### src/rtl/vga_sync.sv
// ============================================================================
// Module   : vga_sync
// Brief    : VGA timing generator with pixel-rate tick, h/v counters, syncs.
// Revision : 1.0 - initial release
// ============================================================================
`default_nettype none

module vga_sync #(
    parameter int H_DISPLAY = 640,
    parameter int H_FRONT   = 16,
    parameter int H_SYNC    = 96,
    parameter int H_BACK    = 48,
    parameter int V_DISPLAY = 480,
    parameter int V_FRONT   = 10,
    parameter int V_SYNC    = 2,
    parameter int V_BACK    = 33,
    parameter int TICK_DIV  = 2
) (
    input  logic       clk,
    input  logic       rst_n,
    output logic       hsync,
    output logic       vsync,
    output logic       video_on,
    output logic       p_tick,
    output logic [9:0] pix_x,
    output logic [9:0] pix_y,
    output logic       frame_start
);

    localparam int c_TICK_W = (TICK_DIV > 1) ? $clog2(TICK_DIV) : 1;
    localparam logic [c_TICK_W-1:0] c_TICK_LAST = c_TICK_W'(TICK_DIV - 1);
    localparam logic [c_TICK_W-1:0] c_TICK_ONE  = c_TICK_W'(1);

    localparam logic [9:0] c_H_LAST   = 10'(H_DISPLAY + H_FRONT + H_SYNC + H_BACK - 1);
    localparam logic [9:0] c_V_LAST   = 10'(V_DISPLAY + V_FRONT + V_SYNC + V_BACK - 1);
    localparam logic [9:0] c_HS_START = 10'(H_DISPLAY + H_FRONT);
    localparam logic [9:0] c_HS_END   = 10'(H_DISPLAY + H_FRONT + H_SYNC - 1);
    localparam logic [9:0] c_VS_START = 10'(V_DISPLAY + V_FRONT);
    localparam logic [9:0] c_VS_END   = 10'(V_DISPLAY + V_FRONT + V_SYNC - 1);
    localparam logic [9:0] c_H_DISP   = 10'(H_DISPLAY);
    localparam logic [9:0] c_V_DISP   = 10'(V_DISPLAY);

    logic                rst_sync_q;
    logic [c_TICK_W-1:0] tick_q;
    logic [c_TICK_W-1:0] tick_d;
    logic [9:0]          x_q;
    logic [9:0]          x_d;
    logic [9:0]          y_q;
    logic [9:0]          y_d;
    logic                hsync_q;
    logic                vsync_q;
    logic                video_on_q;
    logic                w_tick;
    logic                w_x_wrap;

    // Single stage keeps the release-to-first-tick latency at TICK_DIV-1 edges.
    always_ff @(posedge clk or negedge rst_n) begin
        if (!rst_n) begin
            rst_sync_q <= 1'b0;
        end else begin
            rst_sync_q <= 1'b1;
        end
    end

    always_comb begin
        w_tick   = rst_sync_q && (tick_q == c_TICK_LAST);
        tick_d   = (tick_q == c_TICK_LAST) ? '0 : tick_q + c_TICK_ONE;
        w_x_wrap = (x_q == c_H_LAST);
        x_d      = w_x_wrap ? 10'd0 : x_q + 10'd1;
        y_d      = y_q;
        if (w_x_wrap) begin
            y_d = (y_q == c_V_LAST) ? 10'd0 : y_q + 10'd1;
        end
    end

    // Sync/blank flops load from the next counts so they stay aligned with pix_x/pix_y.
    always_ff @(posedge clk or negedge rst_n) begin
        if (!rst_n) begin
            tick_q     <= '0;
            x_q        <= 10'd0;
            y_q        <= 10'd0;
            hsync_q    <= 1'b1;
            vsync_q    <= 1'b1;
            video_on_q <= 1'b1;
        end else if (rst_sync_q) begin
            tick_q <= tick_d;
            if (w_tick) begin
                x_q        <= x_d;
                y_q        <= y_d;
                hsync_q    <= !((x_d >= c_HS_START) && (x_d <= c_HS_END));
                vsync_q    <= !((y_d >= c_VS_START) && (y_d <= c_VS_END));
                video_on_q <= (x_d < c_H_DISP) && (y_d < c_V_DISP);
            end
        end
    end

    assign hsync       = hsync_q;
    assign vsync       = vsync_q;
    assign video_on    = video_on_q;
    assign p_tick      = w_tick;
    assign pix_x       = x_q;
    assign pix_y       = y_q;
    assign frame_start = w_tick && (x_q == 10'd0) && (y_q == 10'd0);

endmodule

`default_nettype wire

### config.mk
export PLATFORM = asap7
export DESIGN_NAME = vga_sync
export DESIGN_NICKNAME = d
export VERILOG_FILES = /design/src/rtl/vga_sync.sv
export SDC_FILE = /design/constraint.sdc
export NUM_CORES = 1
export LEC_CHECK = 0
export ABC_AREA = 1
export ABC_CLOCK_PERIOD_IN_PS = 520
export BUFFER_PORTS_ARGS = -buffer_cell BUFx2_ASAP7_75t_R
export CORE_ASPECT_RATIO = 1.4
export CORE_MARGIN = 2
export CORE_UTILIZATION = 36
export CORNER = WC
export CTS_BUF_LIST = BUFx8_ASAP7_75t_R
export DETAILED_ROUTE_END_ITERATION = 10
export SETUP_SLACK_MARGIN = 5.0
export SYNTH_ARGS = -nofsm -noshare
export SYNTH_HDL_FRONTEND = slang
export SYNTH_SLANG_ARGS = --single-unit
### constraint.sdc
# times in ps, capacitances in fF
create_clock -name clk -period 520 [get_ports clk]
set_input_delay 52 -clock clk [delete_from_list [all_inputs] [get_ports clk]]
set_output_delay 52 -clock clk [all_outputs]
set_load 5 [all_outputs]
==> results of run 1 <==
==> cells in the mapped netlist, drive strengths merged <==
library cell  instances
AND3                  3
OAI21                13
AO32                  3
BUF                  10
NAND2                31
NOR2                 41
AND5                  1
AOI21                16
AND4                  2
AO21                 12
DFFASRHQN            25
AND2                  9
XOR2                 10
OR3                   1
INV                  32
OAI22                 1
NAND3                 7
TIEHI                 1
==> power by group through the flow <==
| stage | Clock (mW) | Sequential (mW) | Combinational [mW] |
|---|---|---|---|
| floorplan | 0 | 0.0559 | 0.0646 |
| global placement | 0 | 0.0558 | 0.0820 |
| detailed placement | 0 | 0.0561 | 0.0819 |
| CTS | 0.0311 | 0.0553 | 0.0823 |
| global route | 0.0326 | 0.0559 | 0.0859 |
| finish | 0.0313 | 0.0551 | 0.0810 |
==> stage by stage <==
stage	hold WS (ps)	std cells	worst slack [ps]	total power [mW]
floorplan	9.16	243	90.8	0.121
global placement	93.5	345	56.6	0.138
detailed placement	96.4	345	49.9	0.138
CTS	20.5	349	48.5	0.169
global route	21.8	349	31.2	0.174
finish	17.5	349	49.5	0.167
==> logic make-up after synthesis <==
| group | count (synthesis) | share of synthesized area |
|---|---|---|
| compound gates | 45 | 0.175 |
| other cells | 1 | 0.00156 |
| simple gates | 95 | 0.340 |
| xor+xnor | 10 | 0.0571 |
| flops | 25 | 0.337 |
| buf+inv | 42 | 0.0892 |
==> sequential cells by signal, summed over array words and instances (netlist names) <==
signal / cells
pix_x: 10
pix_y: 10
hsync: 1
rst_sync_q: 1
tick_q: 1
video_on: 1
vsync: 1
==> metal layers <==
metal,up-vias,track usage,part of all wire
M1,762,-,-
M2,1080,0.0802,0.36
M3,76,0.0997,0.56
M4,17,0.0125,0.054
M5,0,0.0107,0.026
M6,0,0,0
M7,-,0,0
==> critical path, cell delays in order (launching register included) <==
cell and delay (ps):
DFFASRHQNx1_ASAP7_75t_R 116, NOR2x2_ASAP7_75t_R 40, NAND3x2_ASAP7_75t_R 49, NOR2x2_ASAP7_75t_R 73, NAND2x2_ASAP7_75t_R 51, OAI21x1_ASAP7_75t_R 29, NAND2x1_ASAP7_75t_R 30, NOR2x1_ASAP7_75t_R 27
OAI21x1_ASAP7_75t_R 22
==> worst paths after layout <==
kind	from	endpoint	slack, ps	depth (start not counted)
worst max-delay path	pix_x[3]$_DFFE_PN0P_	video_on$_DFFE_PN1P_	50	8
worst min-delay path	rst_n	pix_x[8]$_DFFE_PN0P_	17	1
worst min register to register	hsync$_DFFE_PN1P_	hsync$_DFFE_PN1P_	103	3
min in group clk	hsync$_DFFE_PN1P_	hsync$_DFFE_PN1P_	103	3
max in group asynchronous	rst_n	vsync$_DFFE_PN1P_	419	1
worst max register to register	pix_x[3]$_DFFE_PN0P_	video_on$_DFFE_PN1P_	50	8
==> cell type report <==
cell class                 instances  area (um^2)  area share
multi-input combinational        150         16.1       0.478
inverter                          32         1.50      0.0447
sequential                        25         9.48       0.282
clock inverter                     1       0.0583     0.00173
tap                               76         2.22      0.0659
timing repair buffer              36         2.62      0.0781
clock buffer                       3        0.525      0.0156
tie                               26         1.14      0.0338
==> implementation parameters, run 1 <==
Parameter                              Value

Pwr
  P_sw ... 0.0760 mW
  P per Cell Area ... 4980 nW/um^2
  Sequential Power Share ... 0.329
  Total internal power ... 0.0911 mW
  Largest vdd supply drop ... 0.00136 V
  Fraction of power consumed by the clock network ... 0.187
  Switching fraction of total power ... 0.454
  P_leak ... 361 nW
  Combinational group share of total power ... 0.484

CTS
  Clock root buffer ... BUFx8_ASAP7_75t_R
  TritonCTS buffer count ... 3
  Setup Buffers After CTS ... 0
  Post-cts repair resize count ... 0
  Maximum count of clock buffers along a single path ... 2
  H-tree depth ... 1
  Count of hold-fix buffers inserted at cts ... 0
  Clock-pin slew of the registers on the worst-case setup and hold paths ... 28 ps
  Insertion delay to the later sink of the worst-skew pair ... 67 ps
  CTS tree ... done
  Number of sinks handled by clock tree synthesis ... 25

Timing
  Final cycle utilization of the critical path ... 0.905
  Final critical-path required period ... 470 ps
  Setup Skew ... 3.52 ps
  Endpoints failing setup ... 0
  Number of slew-limit violations in the final report ... 0
  Final number of hold-violating endpoints ... 0
  Unrepaired setup endpoints after global routing ... no
  Slew of the pin with the lowest slew margin ... 186 ps
  Aggregate negative setup slack ... 0 ps
  Relative slew slack ... 0.418
  Top achievable clock speed ... 2130 MHz

Synthesis
  Cells after synthesis ... 218
  Top-area cell type share of the netlist area ... 0.337
  Cell variety after synth ... 26
  Warnings from Yosys ... 1
  Most area-consuming cells after synthesis ... DFFASRHQNx1_ASAP7_75t_R (34%), NOR2x1_ASAP7_75t_R (12%), NAND2x1_ASAP7_75t_R (8.7%)
  Cell taking the most area after synthesis ... DFFASRHQNx1_ASAP7_75t_R
  Flop and latch count out of synthesis ... 25
  Post-synthesis instance area ... 28.1 um^2
  Post-synthesis sequential area ratio ... 0.337
  Per-instance average area after synthesis ... 0.129 um^2

Floorplanning
  Top-Level Pins ... 27
  Die Span Y ... 14.5 um
  Initial Utilization ... 0.370
  Area inside the core boundary ... 75.9 um^2
  Die Area ... 166 um^2
  Die width ... 11.5 um
  Std cell rows ... 38

Detailed routing
  M4 layer wire length in the routed design ... 31 um
  First drt pass iteration count ... 2
  Total wirelength of the detailed-routed design ... 577 um
  Ratio of routed vias to standard cells ... 5.54
  M3 wirelength from detailed routing ... 321 um
  Detail Route Antenna Nets ... 0
  DRC Markers ... 0
  DRT M2 WL ... 209 um
  Number of DRC markers in iteration 0 ... 39
  Detail-routed net length per standard cell ... 1.65 um
  Detailed-route via count ... 1,935

Critical path
  Endpoint arrival time on the critical path ... 509 ps
  Type of element capturing the critical path ... flop
  WP data required ... 558 ps
  Largest driver fanout on the critical path ... 14
  Critical path type ... reg -> reg
  Nature of the critical path startpoint ... flop

Global routing
  Total global routing overflow ... 0
  Global router's overall resource usage ... 0.0424
  First-pass GRT wire length ... 910 um
  Maximum number of pins on one net before global-route repair ... 26
  Number of global-route vias before repair ... 1,836

Cells and area
  Number of inserted filler cells in the final layout ... 433
  Leading cell types in the layout, fill and taps excluded ... NOR2x1_ASAP7_75t_R (37), BUFx2_ASAP7_75t_R (36), INVx1_ASAP7_75t_R (28), NAND2x1_ASAP7_75t_R (28), TIEHIx1_ASAP7_75t_R (26)
  Finished layout cell area ... 33.6 um^2
  Leading cell type in the layout, fill and taps excluded ... NOR2x1_ASAP7_75t_R
  Area added between synthesis and finish ... 19.6%
  Number of nets at the end of the flow ... 276
  ANT cells ... 0
  Final core utilization ... 0.443
  Share of post-route cells with drive strength above 1 ... 0.264

Job
  Max-capacitance violation count ... 0

Place
  Standard cell area after detailed placement ... 33.0 um^2
  Final HPWL DP ... 465 um
  Final estimated routing congestion in global placement ... 0.558
  Number of buffers inserted by port buffering ... 26

Worst hold path
  Class of the tightest hold or removal check ... in -> async

Outcome
  Run status ... finished, final reports clean
Note: power is estimated with default switching activity, not from simulation.
==> run 2: changes to the inputs <==
- CORE_UTILIZATION: 36 -> 60
- PLACE_DENSITY_LB_ADDON: default -> 0.08
==> run 2 against run 1 <==
Against the previous run:
- sequential power grew 1%
- clock power shrank 6%
- cell count down 5.4%
- core utilization up 29 points
- count of clock-buffer cells in the layout is the same
==> implementation parameters, run 2 (synthesis results as in run 1) <==
Parameter                              Value

Detailed routing
  Ratio of routed vias to standard cells ... 5.78 (+4.3%)
  First drt pass iteration count ... 2 (unchanged)
  Total wirelength of the detailed-routed design ... 548 um (-5.0%)
  DRC Markers ... 0 (unchanged)
  Detailed-route via count ... 1,908 (-1.4%)
  Detail Route Antenna Nets ... 0 (unchanged)
  Detail-routed net length per standard cell ... 1.66 um (+0.44%)
  Number of DRC markers in iteration 0 ... 43 (+10%)

CTS
  CTS tree ... done
  H-tree depth ... 1 (unchanged)
  Setup Buffers After CTS ... 0 (unchanged)
  Post-cts repair resize count ... 0 (unchanged)
  Number of sinks handled by clock tree synthesis ... 25 (unchanged)
  Clock-pin slew of the registers on the worst-case setup and hold paths ... 26 ps (-2 ps)
  Maximum count of clock buffers along a single path ... 2 (unchanged)
  TritonCTS buffer count ... 3 (unchanged)
  Clock root buffer ... BUFx8_ASAP7_75t_R
  Insertion delay to the later sink of the worst-skew pair ... 66 ps (about the same)
  Count of hold-fix buffers inserted at cts ... 0 (unchanged)

Critical path
  Nature of the critical path startpoint ... flop
  Type of element capturing the critical path ... output port
  Largest driver fanout on the critical path ... 9 (-5)
  Bufs and invs on worst path ... 1 (+1)
  Ordered cell list for the critical path ... NOR2x1 -> AND2x2 -> AND2x2 -> AND5x1 -> BUFx2
  Cell type of the slowest stage on the worst timing path ... DFFASRHQNx1_ASAP7_75t_R
  Cell with the most instances on the worst path ... AND2x2_ASAP7_75t_R
  Top delay family on crit path ... simple AND/OR/NAND/NOR gates
  Critical path type ... reg -> out
  WP data required ... 468 ps (-90 ps)
  Delay contributed by the slowest stage of the critical path ... 105 ps (-11 ps)
  Endpoint arrival time on the critical path ... 421 ps (-87 ps)

Timing
  Aggregate negative setup slack ... 0 ps (unchanged)
  Setup Skew ... 3.72 ps (+0.198 ps)
  Final critical-path required period ... 473 ps (+2.80 ps)
  Slew of the pin with the lowest slew margin ... 206 ps (+19.9 ps)
  Relative slew slack ... 0.356 (-0.0621)
  Worst hold slack ... 14.3 ps (-3.12 ps)
  Unrepaired setup endpoints after global routing ... no
  Endpoints failing setup ... 0 (unchanged)
  Top achievable clock speed ... 2110 MHz (-0.59%)
  Final cycle utilization of the critical path ... 0.910 (+0.00538)
  Final number of hold-violating endpoints ... 0 (unchanged)
  Number of slew-limit violations in the final report ... 0 (unchanged)

Place
  Final HPWL DP ... 449 um (-3.5%)
  Final estimated routing congestion in global placement ... 0.550 (-1.3%)
  Number of buffers inserted by port buffering ... 26 (unchanged)
  Standard cell area after detailed placement ... 32.4 um^2 (-1.8%)

Cells and area
  Number of inserted filler cells in the final layout ... 267 (-38%)
  Sequential standard cell area ... 9.48 um^2 (unchanged)
  Finished layout cell area ... 33.0 um^2 (-1.8%)
  Share of post-route cells with drive strength above 1 ... 0.261 (-0.00271)
  Leading cell type in the layout, fill and taps excluded ... NOR2x1_ASAP7_75t_R
  Number of nets at the end of the flow ... 275 (-0.36%)
  Combined area of the multi-input logic cells ... 16.1 um^2 (unchanged)
  Area added between synthesis and finish ... 17.5%
  ANT cells ... 0 (unchanged)
  Leading cell types in the layout, fill and taps excluded ... NOR2x1_ASAP7_75t_R (37), BUFx2_ASAP7_75t_R (35), INVx1_ASAP7_75t_R (28), NAND2x1_ASAP7_75t_R (28), TIEHIx1_ASAP7_75t_R (26)
  Final core utilization ... 0.737 (+0.294)

Floorplanning
  Die Area ... 118 um^2 (-29%)
  Initial Utilization ... 0.627 (+0.257)
  Die Span Y ... 12.1 um (-16%)
  Die width ... 9.78 um (-15%)
  Std cell rows ... 29 (-24%)
  Top-Level Pins ... 27 (unchanged)
  Area inside the core boundary ... 44.8 um^2 (-41%)

Global routing
  First-pass GRT wire length ... 881 um (-3.2%)
  Total global routing overflow ... 0 (unchanged)
  Global router's overall resource usage ... 0.0570 (+0.0145)
  Maximum number of pins on one net before global-route repair ... 26 (unchanged)
  Number of global-route vias before repair ... 1,832 (-0.22%)

Pwr
  Largest vdd supply drop ... 0.00348 V (+160%)
  P_leak ... 361 nW (about the same)
  P per Cell Area ... 5000 nW/um^2 (+0.30%)

Job
  Max-capacitance violation count ... 0 (unchanged)

Worst hold path
  Class of the tightest hold or removal check ... in -> async

Outcome
  Run status ... finished, final reports clean
run 2: cell types whose count changed in the layout (fill, tap and decap cells not counted), sizes merged:
| cell | delta |
|---|---|
| BUF | -1 |
run 2: area by class of cell:
cell class              instances  share of cell area
inverters                      32              0.0455
multi-input cells             150               0.487
tie cells                      26              0.0344
clock inverters                 1             0.00177
well taps                      58              0.0512
repair buffers                 35              0.0773
clock buffers                   3              0.0159
flip-flops and latches         25               0.287
run 2: path summary, 6_finish.rpt:
kind	startpoint	end	slack (ps)	cells past startpoint
setup / recovery	rst_sync_q$_DFF_PN0_	frame_start	47	5
hold / removal	rst_n	pix_y[0]$_DFFE_PN0P_	14	1
setup reg to reg	pix_x[3]$_DFFE_PN0P_	video_on$_DFFE_PN1P_	54	8
hold reg to reg	hsync$_DFFE_PN1P_	hsync$_DFFE_PN1P_	104	3
max in group asynchronous	rst_n	vsync$_DFFE_PN1P_	423	1
min in group clk	hsync$_DFFE_PN1P_	hsync$_DFFE_PN1P_	104	3
run 2: routing by layer:
| layer | up-vias | global-route usage | wire [um] |
|---|---|---|---|
| M1 | 760 | - | - |
| M2 | 1043 | 0.100 | 172 |
| M3 | 89 | 0.137 | 313 |
| M4 | 16 | 0.0195 | 46 |
| M5 | 0 | 0.0159 | 16 |
| M6 | 0 | 0 | 0 |
| M7 | - | 0 | 0 |
run 2: per-stage QoR:
step / power, mW / instances / worst slack [ps]
6_report: 0.165 / 330 / 46.7
5_1_grt: 0.172 / 330 / 28.9
4_1_cts: 0.166 / 330 / 47.5
3_5_place_dp: 0.137 / 326 / 56.0
3_3_place_gp: 0.136 / 326 / 67.6
2_1_floorplan: 0.121 / 243 / 90.8
run 2: worst register-to-register path, delay by kind of cell, from the launching register on:
kind / cells / stage delay, ps
flip-flops: 1 / 115
AO/OA/AOI/OAI: 2 / 52
AND/OR/NAND/NOR: 6 / 270
run 2: where the power goes:
group	switching, mW	internal (mW)
clock	0.0136	0.0158
combinational	0.0500	0.0295
sequential	0.0107	0.0451
total	0.0742	0.0904
==> run 3: changes to the inputs <==
- CORE_ASPECT_RATIO: 1.4 -> 1.25
- SKIP_CTS_REPAIR_TIMING: default -> 1
==> run 3 against run 2 <==
Against the previous run:
- maximum frequency is 1.4% lower
- power rose by 0.30%
- register-to-register slack worse by 3 ps
- critical path depth stayed put
- combinational power is 0.6% lower
- clock skew increased by 0.72 ps
- die area fell by 0.35%
- worst hold slack worse by 0.50 ps
==> implementation parameters, run 3 (synthesis results as in run 1) <==
Parameter                              Value

Global routing
  M3 demand-to-capacity share in global routing ... 0.132 (-0.00513)
  Maximum number of pins on one net before global-route repair ... 26 (unchanged)
  Global routing's busiest layer ... M3
  M2 track demand over resource ... 0.110 (+0.00967)
  Total global routing overflow ... 0 (unchanged)
  Number of global-route vias before repair ... 1,844 (+0.66%)
  First-pass GRT wire length ... 876 um (-0.57%)
  M4 track utilization from global routing ... 0.0189 (-0.000634)
  Global router's overall resource usage ... 0.0582 (+0.00125)

Cells and area
  Finished layout cell area ... 32.8 um^2 (-0.57%)
  ANT cells ... 0 (unchanged)
  Number of nets at the end of the flow ... 274 (-0.36%)
  Number of standard cells in the layout, taps in and fillers out ... 325 (-1.5%)
  Leading cell types in the layout, fill and taps excluded ... NOR2x1_ASAP7_75t_R (37), BUFx2_ASAP7_75t_R (34), INVx1_ASAP7_75t_R (28), NAND2x1_ASAP7_75t_R (28), TIEHIx1_ASAP7_75t_R (26)
  Share of post-route cells with drive strength above 1 ... 0.258 (-0.00273)
  Area added between synthesis and finish ... 16.8%
  Leading cell type in the layout, fill and taps excluded ... NOR2x1_ASAP7_75t_R
  Number of inserted filler cells in the final layout ... 256 (-4.1%)

Place
  Number of buffers inserted by port buffering ... 26 (unchanged)
  Standard cell area after detailed placement ... 32.3 um^2 (-0.58%)
  Placed cell count ... 321 (-1.5%)
  Worst slack at placement ... 50.3 ps (-5.70 ps)
  Final HPWL DP ... 427 um (-4.9%)
  Final estimated routing congestion in global placement ... 0.528 (-4.0%)

Detailed routing
  Detail-routed net length per standard cell ... 1.63 um (-1.8%)
  DRC Markers ... 0 (unchanged)
  Number of DRC markers in iteration 0 ... 26 (-40%)
  Detail Route Antenna Nets ... 0 (unchanged)
  Total wirelength of the detailed-routed design ... 530 um (-3.3%)
  Ratio of routed vias to standard cells ... 5.93 (+2.6%)
  First drt pass iteration count ... 2 (unchanged)
  Detailed-route via count ... 1,928 (+1.0%)

Timing
  Slew of the pin with the lowest slew margin ... 210 ps (+3.81 ps)
  Relative slew slack ... 0.344 (-0.0119)
  Endpoints failing setup ... 0 (unchanged)
  Final number of hold-violating endpoints ... 0 (unchanged)
  Final critical-path required period ... 480 ps (+6.55 ps)
  Unrepaired setup endpoints after global routing ... no
  Setup slack of the critical path after layout ... 40.2 ps (-6.55 ps)
  Top achievable clock speed ... 2080 MHz (-1.4%)
  Worst hold slack ... 13.8 ps (-0.502 ps)
  Number of slew-limit violations in the final report ... 0 (unchanged)
  Final cycle utilization of the critical path ... 0.923 (+0.0126)
  Aggregate negative setup slack ... 0 ps (unchanged)
  Setup Skew ... 4.44 ps (+0.724 ps)

Critical path
  Critical path type ... reg -> out
  Nature of the critical path startpoint ... flop
  Register-to-register path setup slack ... 50 ps (-3 ps)
  Beginning of the critical path ... tick_q$_DFFE_PN0P_
  Reg-to-reg endpoint ... video_on$_DFFE_PN1P_
  Endpoint arrival time on the critical path ... 428 ps (+7 ps)
  Type of element capturing the critical path ... output port
  Startpoint of the worst-slack reg-to-reg timing path ... pix_x[3]$_DFFE_PN0P_
  Largest driver fanout on the critical path ... 10 (+1)
  WP data required ... 468 ps (about the same)
  Number of cells on the worst reg-to-reg path ... 8 (unchanged)

Floorplanning
  Std cell rows ... 27 (-6.9%)
  Top-Level Pins ... 27 (unchanged)
  Initial Utilization ... 0.638 (+0.0104)
  Die width ... 10.1 um (+3.5%)
  Die Span Y ... 11.7 um (-3.7%)
  Die Area ... 118 um^2 (-0.35%)
  Area inside the core boundary ... 44.1 um^2 (-1.6%)

CTS
  H-tree depth ... 1 (unchanged)
  TritonCTS buffer count ... 3 (unchanged)
  Clock root buffer ... BUFx8_ASAP7_75t_R
  Insertion delay to the later sink of the worst-skew pair ... 67 ps (about the same)
  Number of sinks handled by clock tree synthesis ... 25 (unchanged)
  CTS tree ... done
  Maximum count of clock buffers along a single path ... 2 (unchanged)
  Clock-pin slew of the registers on the worst-case setup and hold paths ... 28 ps (+2 ps)

Pwr
  P_leak ... 359 nW (-0.65%)
  P per Cell Area ... 5040 nW/um^2 (+0.88%)
  Fraction of power consumed by the clock network ... 0.182 (+0.004)
  Switching fraction of total power ... 0.452 (+0.00191)
  Total internal power ... 0.0903 mW (about the same)
  Sequential Power Share ... 0.339 (about the same)
  Combinational group share of total power ... 0.479 (-0.004)
  P_sw ... 0.0748 mW (+0.72%)
  Largest vdd supply drop ... 0.00139 V (-60%)

Worst hold path
  Class of the tightest hold or removal check ... in -> async

Outcome
  Run status ... finished, final reports clean

Job
  Max-capacitance violation count ... 0 (unchanged)
==> run 3: cell count changes in the layout (fill, tap and decap cells not counted), sizes merged <==
| cell | before | now |
|---|---|---|
| BUF | 38 | 37 |
==> run 3: critical path: stages, from the launching register on <==
cell                     delay (ps)
DFFASRHQNx1_ASAP7_75t_R         104
NOR2x1_ASAP7_75t_R               71
AND2x2_ASAP7_75t_R               54
AND2x2_ASAP7_75t_R               29
AND5x1_ASAP7_75t_R               56
BUFx2_ASAP7_75t_R                45
==> run 3: area by class of cell <==
cell class                 instances  area (um^2)  share of cell area
inverter                          32         1.50              0.0457
tie                               26         1.14              0.0346
multi-input combinational        150         16.1               0.490
tap                               54         1.57              0.0480
sequential                        25         9.48               0.289
timing repair buffer              34         2.48              0.0755
clock inverter                     1       0.0583             0.00178
clock buffer                       3        0.525              0.0160
==> run 3: stage by stage <==
stage / total power, mW / utilization
2_1_floorplan: 0.121 / -
6_report: 0.165 / 0.745
3_5_place_dp: 0.137 / 0.731
4_1_cts: 0.167 / 0.745
5_1_grt: 0.172 / 0.745
3_3_place_gp: 0.136 / 0.731
==> run 3: worst max path at each step <==
| stage | to | cells past startpoint | slack (ps) |
|---|---|---|---|
| floorplan | video_on$_DFFE_PN1P_ | 9 | 91 |
| global placement | video_on$_DFFE_PN1P_ | 8 | 60 |
| detailed placement | video_on$_DFFE_PN1P_ | 8 | 50 |
| CTS | frame_start | 5 | 40 |
| global route | frame_start | 5 | 27 |
| finish | frame_start | 5 | 40 |
==> run 3: power groups by stage <==
stage          Sequential, mW  Clock, mW  Combinational [mW]
5_1_grt                0.0569     0.0317              0.0833
2_1_floorplan          0.0559          0              0.0646
4_1_cts                0.0563     0.0308              0.0799
3_5_place_dp           0.0571          0              0.0796
3_3_place_gp           0.0568          0              0.0792
6_report               0.0562     0.0301              0.0792
==> run 3: routing by layer <==
metal | up-vias | wire length (um)
M1 | 758 | -
M2 | 1051 | 180
M3 | 100 | 289
M4 | 19 | 42
M5 | 0 | 18
M6 | 0 | 0
M7 | - | 0
